File: config.mk
export PLATFORM = asap7
export DESIGN_NAME = fetch_unit
export DESIGN_NICKNAME = d
export VERILOG_FILES = /design/src/rtl/fetch_pkg.sv /design/src/rtl/fetch_fifo.sv /design/src/rtl/fetch_unit.sv
export SDC_FILE = /design/constraint.sdc
export NUM_CORES = 1
export LEC_CHECK = 0
export ABC_AREA = 1
export BUFFER_PORTS_ARGS = -buffer_cell BUFx3_ASAP7_75t_R
export CORE_MARGIN = 1.5
export CORE_UTILIZATION = 65
export CORNER = BC
export CTS_BUF_LIST = BUFx16f_ASAP7_75t_R
export CTS_CLUSTER_DIAMETER = 5
export CTS_CLUSTER_SIZE = 8
export DETAILED_ROUTE_END_ITERATION = 12
export PLACE_DENSITY_LB_ADDON = 0.05
export SLEW_MARGIN = 10
export SYNTH_ARGS = -nofsm -noshare
export SYNTH_HDL_FRONTEND = slang
export SYNTH_HIERARCHICAL = 1
export SYNTH_MINIMUM_KEEP_SIZE = 0
export SYNTH_SLANG_ARGS = --single-unit
File: constraint.sdc
# times in ps, capacitances in fF
create_clock -name clk_i -period 640 [get_ports clk_i]
set_input_delay 128 -clock clk_i [delete_from_list [all_inputs] [get_ports clk_i]]
set_output_delay 128 -clock clk_i [all_outputs]
set_load 1 [all_outputs]
File: src/rtl/fetch_pkg.sv
// rtl/fetch_pkg.sv - shared constants and buffer-entry layout for the fetch unit
package fetch_pkg;

    localparam int XLEN        = 32;
    localparam int INSTR_BYTES = 4;

    localparam logic [XLEN-1:0] DEFAULT_RESET_PC = 32'd0;

    typedef struct packed {
        logic [XLEN-1:0] pc;
        logic [XLEN-1:0] inst;
    } fetch_entry_t;

endpackage

File: src/rtl/fetch_fifo.sv
// rtl/fetch_fifo.sv - prefetch buffer: registered pointers, flush, combinational head read
module fetch_fifo #(
    parameter  int WIDTH = 64,
    parameter  int DEPTH = 4,
    localparam int PW    = $clog2(DEPTH),
    localparam int CW    = $clog2(DEPTH + 1)
) (
    input  logic             clk_i,
    input  logic             rst_i,
    input  logic             flush_i,
    input  logic             push_i,
    input  logic [WIDTH-1:0] wdata_i,
    input  logic             pop_i,
    output logic [WIDTH-1:0] rdata_o,
    output logic [CW-1:0]    count_o
);

    logic [WIDTH-1:0] mem_q [DEPTH];
    logic [PW-1:0]    rd_ptr_q, rd_ptr_d;
    logic [PW-1:0]    wr_ptr_q, wr_ptr_d;
    logic [CW-1:0]    count_q, count_d;

    always_comb begin
        rd_ptr_d = rd_ptr_q;
        wr_ptr_d = wr_ptr_q;
        count_d  = count_q;
        if (flush_i) begin
            rd_ptr_d = '0;
            wr_ptr_d = '0;
            count_d  = '0;
        end else begin
            // DEPTH is a power of two, so pointers wrap by plain overflow
            if (push_i) wr_ptr_d = wr_ptr_q + PW'(1);
            if (pop_i)  rd_ptr_d = rd_ptr_q + PW'(1);
            count_d = count_q + CW'(push_i) - CW'(pop_i);
        end
    end

    always_ff @(posedge clk_i) begin
        if (!rst_i) begin
            rd_ptr_q <= '0;
            wr_ptr_q <= '0;
            count_q  <= '0;
        end else begin
            rd_ptr_q <= rd_ptr_d;
            wr_ptr_q <= wr_ptr_d;
            count_q  <= count_d;
        end
    end

    always_ff @(posedge clk_i) begin
        if (push_i && !flush_i) mem_q[wr_ptr_q] <= wdata_i;
    end

    assign rdata_o = mem_q[rd_ptr_q];
    assign count_o = count_q;

endmodule

File: src/rtl/fetch_unit.sv
// rtl/fetch_unit.sv - instruction fetch with one-cycle memory and prefetch buffer
module fetch_unit
    import fetch_pkg::*;
#(
    parameter int                   DATAWIDTH = 32,
    parameter logic [DATAWIDTH-1:0] RESET_PC  = DEFAULT_RESET_PC,
    parameter int                   DEPTH     = 4
) (
    input  logic                 clk_i,
    input  logic                 rst_i,
    output logic                 imem_req_o,
    output logic [DATAWIDTH-1:0] imem_addr_o,
    input  logic                 imem_ready_i,
    input  logic                 imem_rvalid_i,
    input  logic [DATAWIDTH-1:0] imem_rdata_i,
    input  logic                 redirect_i,
    input  logic [DATAWIDTH-1:0] redirect_pc_i,
    output logic                 inst_valid_o,
    output logic [DATAWIDTH-1:0] inst_o,
    output logic [DATAWIDTH-1:0] inst_pc_o,
    input  logic                 inst_ready_i
);

    localparam int CW = $clog2(DEPTH + 1);

    logic [DATAWIDTH-1:0]   pc_q, pc_d;
    logic [DATAWIDTH-1:0]   req_pc_q, req_pc_d;
    logic                   in_flight_q, in_flight_d;
    logic                   discard_q, discard_d;
    logic [CW-1:0]          count;
    logic [CW-1:0]          pending;
    logic [2*DATAWIDTH-1:0] head;
    logic                   accept, push, pop;

    fetch_fifo #(
        .WIDTH (2 * DATAWIDTH),
        .DEPTH (DEPTH)
    ) u_fifo (
        .clk_i   (clk_i),
        .rst_i   (rst_i),
        .flush_i (redirect_i),
        .push_i  (push),
        .wdata_i ({req_pc_q, imem_rdata_i}),
        .pop_i   (pop),
        .rdata_o (head),
        .count_o (count)
    );

    always_comb begin
        // an outstanding request reserves a slot so a response never lands in a full buffer
        pending      = count + CW'(in_flight_q);
        imem_req_o   = rst_i && !redirect_i && (pending < CW'(DEPTH));
        imem_addr_o  = pc_q;
        accept       = imem_req_o && imem_ready_i;
        inst_valid_o = rst_i && (count != '0);
        pop          = inst_valid_o && inst_ready_i;
        push         = imem_rvalid_i && in_flight_q && !discard_q && !redirect_i;
        inst_o       = inst_valid_o ? head[DATAWIDTH-1:0] : '0;
        inst_pc_o    = inst_valid_o ? head[2*DATAWIDTH-1:DATAWIDTH] : '0;

        pc_d        = pc_q;
        req_pc_d    = req_pc_q;
        in_flight_d = accept;
        if (redirect_i) begin
            pc_d = {redirect_pc_i[DATAWIDTH-1:2], 2'b00};
        end else if (accept) begin
            pc_d     = pc_q + DATAWIDTH'(INSTR_BYTES);
            req_pc_d = pc_q;
        end
        discard_d = redirect_i && in_flight_d;
    end

    always_ff @(posedge clk_i) begin
        if (!rst_i) begin
            pc_q        <= RESET_PC;
            req_pc_q    <= '0;
            in_flight_q <= 1'b0;
            discard_q   <= 1'b0;
        end else begin
            pc_q        <= pc_d;
            req_pc_q    <= req_pc_d;
            in_flight_q <= in_flight_d;
            discard_q   <= discard_d;
        end
    end

endmodule

## Word level (Yosys, flattened, before mapping)

Memory sizes are Yosys's and may differ from the RTL's. A register that Yosys moved wholly into a read port is not among the register bits.
Index checks and enable logic that the tools add are counted.

| storage, ports and cells | value |
|---|---|
| register bits after elaboration | 73 |
| latch bits | 0 |
| RAM bits | 256 |
| ROM bits | 0 |
| input bits | 70 |
| output and inout bits | 98 |
| logic and storage cells | 42 |
| memories | 1 |

Memory list:

| name | words | bits a word | rd ports | clocked after Yosys merged registers in | write ports | line | text |
|---|---|---|---|---|---|---|---|
| u_fifo.mem_q | 4 | 64 | 1 | 1 | 1 | fetch_fifo.sv:18 | `logic [WIDTH-1:0] mem_q [DEPTH];` |

| cells by class | value |
|---|---|
| $add $sub $neg | 6 |
| $mul | 0 |
| divide/modulo/power cells | 0 |
| $lt $le $gt $ge | 1 |
| equality and inequality tests | 0 |
| shifts and indexed selects | 0 |
| muxes and demuxes | 8 |
| bitwise gates (word level) | 2 |
| reduce and logical (&&, ||, !) cells | 16 |

Operator list:

| kind | count |
|---|---|
| two-way mux 32 bit | 4 |
| adder 32 x 3 -> 32 bit (second input constant) | 1 |
| logical AND 1 bit | 10 |
| adder 3 x 1 -> 3 bit | 2 |
| adder 2 x 1 -> 2 bit (second input constant) | 2 |
| two-way mux 2 bit | 2 |
| less-than comparator 3 bit (second input constant) | 1 |
| nonzero test 3 bit | 1 |
| subtractor 3 x 1 -> 3 bit | 1 |
| logical NOT 1 bit | 2 |
| two-way mux 1 bit | 2 |
| NOT 1 bit | 2 |
| AND reduction 2 bit | 1 |
| nonzero test 2 bit | 1 |
| OR reduction 2 bit | 1 |

## Logic depth before layout (Yosys ltp)

Gate-level depths: netlist (run 1).

| depth | value |
|---|---|
| word-level depth | 6 |
| gate-level depth with buffers | 12 |
| mapped depth without buffers | 11 |

## By module

The synthesis (run 1) kept the hierarchy.

Modules (own cells, without submodules):

| module | times used | cells each | area an instance (µm²) | seq. area each (µm²) |
|---|---|---|---|---|
| fetch_fifo | 1 | 1521 | 196.874 | 77.274 |
| fetch_unit | 1 | 564 | 64.750 | 17.788 |

## Worst setup path after synthesis (run 1)

No wires, ideal clock.

| path | value |
|---|---|
| path kind | input to output |
| start point | input rst_i |
| end point | output inst_o[13] |
| arrival | 225.1 ps |
| data required time | 512.0 ps |
| path slack | 286.9 ps |
| stages | 6 |
| path buffers | 2 |
| cell sequence | INVx1 > AO21x1 > INVx1 > BUFx2 > BUFx2 > AND2x2 |

| on the way | value |
|---|---|
| longest elaborated chain between the ends | 2 |

Ends and longest elaborated chain:

| item | line | text |
|---|---|---|
| start, declared | fetch_unit.sv:10 | `input logic rst_i,` |
| logical AND 1 bit | fetch_unit.sv:55 | `inst_valid_o = rst_i && (count != '0);` |
| two-way mux 32 bit | fetch_unit.sv:58 | `inst_o = inst_valid_o ? head[DATAWIDTH-1:0] : '0;` |
| end, declared | fetch_unit.sv:19 | `output logic [DATAWIDTH-1:0] inst_o,` |

Every way passes these cells.

==> results of run 1 <==
-- layout make-up --
type | instances | share of cell area, %
clock buffer | 53 | 5.93
clock inverter | 21 | 0.397
inverter | 281 | 4.36
multi-input combinational | 1318 | 48.6
sequential | 326 | 33.2
tap | 146 | 1.49
tie | 6 | 0.0915
timing repair buffer | 188 | 6.00
-- routing by layer --
metal | share of wire (%) | vias up | global-route usage, % | wire, µm
M7 | 0 | - | 0 | 0
M6 | 0 | 0 | 0 | 0
M5 | 2.9 | 0 | 2.78 | 155
M4 | 10 | 157 | 3.25 | 536
M3 | 50 | 960 | 24.9 | 2670
M2 | 37 | 9596 | 27.8 | 2010
M1 | - | 6869 | - | -
-- worst paths after layout --
| check | to | cells after the start | startpoint |
|---|---|---|---|
| setup / recovery | inst_o[20] | 5 | flip-flop |
| hold / removal | req_pc_q[31]$_SDFFE_PN0P_ | 1 | imem_addr_o[31]$_SDFFE_PN0P_ |
| setup reg to reg | u_fifo/mem_q[0][40]$_DFFE_PP_ | 7 | in_flight_q$_SDFF_PN0_ |
| hold reg to reg | req_pc_q[31]$_SDFFE_PN0P_ | 1 | imem_addr_o[31]$_SDFFE_PN0P_ |
-- Yosys cell counts, types with 7 or more instances --
cell type and count:
AND2x2 155, AO21x1 287, AOI21x1 87, BUFx12f 8
BUFx2 102, BUFx3 21, BUFx4f 16, BUFx6f 12
DFFHQNx1 326, INVx1 276, NAND2x1 181, NAND2x2 28
NAND3x1 78, NOR2x1 120, OA21x2 7, OAI21x1 276
OAI22x1 64, XOR2x2 14
-- layout by cell type, fill, tap and decap left out, drive strengths merged, types with 14 or more instances in the layout --
cell type	Yosys	layout
BUF	159	241
NOR2	126	126
NAND2	209	209
OAI22	64	64
AND2	155	155
AOI21	87	87
DFFHQN	326	326
NAND3	79	79
OAI21	276	276
INV	281	302
XOR2	14	14
AO21	287	287
-- power breakdown --
part	switching, mW	internal (mW)	leakage (nW)
sequential	0.0334	0.854	50.0
clock	0.372	0.756	17.9
combinational	0.130	0.135	118
total	0.535	1.74	186
-- cell families after synthesis --
family                     share of synthesized area [%]
other                                             0.0167
xor gates and xnor gates                           0.920
and+or+nand+nor                                     22.5
AOI/OAI and AO/OA                                   29.6
buffers and inverters                               10.5
adders and majority gates                         0.0780
DFF                                                 36.3
-- registers in the layout (all words and copies together), names as in the netlist, named ones only --
name             flops
in_flight_q          1
u_fifo/rd_ptr_q      2
req_pc_q            30
u_fifo/mem_q       256
u_fifo/count_o       3
u_fifo/wr_ptr_q      2
imem_addr_o         30
-- per-stage QoR --
step                      setup slack [ps]  utilization (%)
final                                  182             72.6
after global routing                   172             72.6
after CTS                              192             72.6
after detailed placement               159             68.0
after global placement                 165             67.9
after floorplan                        287                -
-- worst max-delay path, delay by kind of cell (launching register included) --
kind,cells,cell delay (ps)
buf+inv,2,79
flops,1,83
simple gates,2,54
compound gates,1,9
==> flow_summary.ini, run 1 <==
[run_status]
status = finished clean

[routing]
routed_wirelength_mm = 5.37
drtIter0Drc = 260
viasPerCell = 7.52
wl_per_cell_um = 2.29
dr.pass1.iters = 4
drc_errors = 0
ant_nets = 0
vias = 17600

[final_layout]
multi_input_area_um2 = 139
insertedDiodeCount = 0
fill_cells = 2044
final_area_um2 = 287
drive_above_1_share_pct = 21.9
area_growth_pct = 9.58
stdcell_count = 2339
nets = 2243
regArea_um2 = 95.1

[clocking]
cts_tree = built
h-tree-depth = 2
numCtsBuffers = 51
clk_pin_slew_ps = 7
cts_hold_buf = 0
clock-sinks = 326
cts_buffer_depth = 3
cts_resized = 0
clock_latency_ps = 62
root_buffer = BUFx16f
cts_setup_buffers = 0

[synthesis]
synth-async-reset-ratio_pct = 0
netlist_area_um2 = 262
synth_area_leaders = DFFHQNx1, OAI21x1, AO21x1, NAND2x1, AND2x2
yosysTopAreaCellShare_pct = 36.3
yosysWarnings = 33
ys_ff_latch = 326
ys_types = 31
synth_seq_area_share_pct = 36.3
synth-main-ff-cell = DFFHQNx1
synth.avg_cell_area_um2 = 0.125
synth_area_leader_cell = DFFHQNx1
netlist_instances = 2085

[sta]
clock_skew_ps = 6.45
finalSetupViolations = 0
period_share_pct = 71.6
slew_headroom_pct = 39.9
max_freq_mhz = 2180
tns_ps = 0
rsz0062_at_grt = no
worst_pin_slew_ps = 192
slew_violations = 0
hold_violations = 0
hold_slack_ps = 41.6
fin_crit_ps = 458

[place]
io_buffers = 163
dp.cells = 2265
dpl_cell_area_um2 = 269
gp_congestion = 0.556
hpwlAfterDp_mm = 3.33

[global_routing]
grt_pass1_vias = 16800
grt_overflow_total = 0
grt_pass1_wl_mm = 8.51
grt_max_degree = 80
grt_usage_pct = 12.1

[setup_path]
crit_path_cell_trace = BUFx3 > AND2x2 > OAI22x1 > AND2x2 > BUFx3
crit_path_end_kind = output pin
worstPathArrival_ps = 330
r2r_setup_slack_ps = 266
critPathLaunchType = flip-flop
cp_slowest_cell = DFFHQNx3
slowest_delay_ps = 83
required_ps = 512
cp_max_fo = 60
crit_type = reg -> out

[worst_hold_path]
worst_hold_path_type = reg -> reg

[floorplanning]
die_w_um = 23.1
dieArea_um2 = 532
die_h_um = 23.1
initial_core_util_pct = 66.3
core_area_um2 = 395
pin_count = 168
num_rows = 73

[job]
maxCapViolations = 0

[power]
peakVddDrop_v = 0.00342
power_density_nw_per_um2 = 7950
power.leakage_nw = 186
total_power_mw = 2.28
(Power assumes the default switching activity.)
==> run 2: changes to the inputs <==
CORE_UTILIZATION = 61   (was 65)
clock period = 460 ps   (was 640 ps; I/O delays follow)
==> flow_summary.ini, run 2 (synthesis gave the netlist of run 1 again) <==
[routing]
routed_wirelength_mm = 5.46
vias = 17600
wl_per_cell_um = 2.31
drc_errors = 0
viasPerCell = 7.44
drtIter0Drc = 280
dr.pass1.iters = 4
wl_m3_mm = 2.66
wl_m2_mm = 2.09
ant_nets = 0
dr_wl_m4_um = 556

[clocking]
numCtsBuffers = 52
clk_pin_slew_ps = 7
clock_latency_ps = 65
root_buffer = BUFx16f
h-tree-depth = 2
cts_resized = 0
clock-sinks = 326
cts_setup_buffers = 0
cts_tree = built
cts_hold_buf = 0
cts_buffer_depth = 3

[final_layout]
multi_input_area_um2 = 139
final_cell_mix = DFFHQNx1, AO21x1, INVx1
regArea_um2 = 95.1
final_util_pct = 68.1
stdcell_count = 2360
largest_reg_flops = 256
nets = 2257
final_area_um2 = 289
drive_above_1_share_pct = 22.6
final_common_cell = DFFHQNx1
area_growth_pct = 10.5
top_register = u_fifo/mem_q
fill_cells = 2296
insertedDiodeCount = 0

[floorplanning]
die_h_um = 23.7
dieArea_um2 = 562
pin_count = 168
num_rows = 76
core_area_um2 = 424
initial_core_util_pct = 61.6
die_w_um = 23.7

[setup_path]
cp_max_fo = 111
crit_type = reg -> out
crit_path_end_kind = output pin
critPathLaunchType = flip-flop
required_ps = 368
worstPathArrival_ps = 336

[sta]
fin_crit_ps = 428
worst_pin_slew_ps = 261
period_share_pct = 92.9
finalSetupViolations = 0
hold_violations = 0
slew_violations = 0
max_freq_mhz = 2340
rsz0062_at_grt = no
timing.final.ws_setup_ps = 32.5
hold_slack_ps = 42.0
clock_skew_ps = 6.46
tns_ps = 0
slew_headroom_pct = 18.5

[power]
power_switching_share_pct = 23.7
p_seq_share_pct = 38.4
switching_power_uw = 761
pwr-share-comb_pct = 11.5
total_power_mw = 3.22
p_int_mw = 2.45
power.leakage_nw = 189
p_clk_share_pct = 50.1
power_density_nw_per_um2 = 11100
peakVddDrop_v = 0.00524

[global_routing]
grt_usage_pct = 11.7
grt_pass1_wl_mm = 8.59
grt_max_degree = 112
grt_overflow_total = 0
grt_pass1_vias = 16800

[place]
dpl_cell_area_um2 = 270
dp.cells = 2284
io_buffers = 163
place_ws_ps = 84.8
gp_congestion = 0.561
hpwlAfterDp_mm = 3.47

[run_status]
status = finished clean

[worst_hold_path]
worst_hold_path_type = reg -> reg

[job]
maxCapViolations = 0
run 2: worst max-delay path: stages, from the launching register on:
cell	delay, ps
DFFHQNx3	67
BUFx24	31
AND2x2	49
OAI22x1	10
AND2x2	18
BUFx3	12
run 2: worst paths after layout:
path | start | slack (ps) | cells past startpoint | to
max reg2reg | in_flight_q$_SDFF_PN0_ | 159 | 8 | u_fifo/mem_q[0][27]$_DFFE_PP_
max | flip-flop | 32 | 5 | inst_o[29]
min | imem_addr_o[25]$_SDFFE_PN0P_ | 42 | 1 | req_pc_q[25]$_SDFFE_PN0P_
min reg2reg | imem_addr_o[25]$_SDFFE_PN0P_ | 42 | 1 | req_pc_q[25]$_SDFFE_PN0P_
run 2: cell type report:
class | instances | share of cell area (%)
clock buffer | 54 | 5.99
clock inverter | 22 | 0.489
inverter | 281 | 4.33
multi-input combinational | 1318 | 48.2
sequential | 326 | 32.9
tap | 152 | 1.53
tie | 6 | 0.0908
timing repair buffer | 201 | 6.49
run 2: power by group through the flow:
| stage | sequential (mW) | combinational [mW] | clock [mW] |
|---|---|---|---|
| floorplan | 1.25 | 0.320 | 0 |
| global placement | 1.26 | 0.367 | 0 |
| detailed placement | 1.26 | 0.370 | 0 |
| CTS | 1.23 | 0.372 | 1.62 |
| global route | 1.24 | 0.388 | 1.67 |
| finish | 1.23 | 0.370 | 1.61 |
run 2: per-layer routing:
metal | global-route usage (%) | up-vias | share of wire, %
M1 | - | 6898 | -
M2 | 27.2 | 9628 | 38
M3 | 23.8 | 883 | 49
M4 | 3.49 | 158 | 10
M5 | 2.44 | 0 | 2.7
M6 | 0 | 0 | 0
M7 | 0 | - | 0
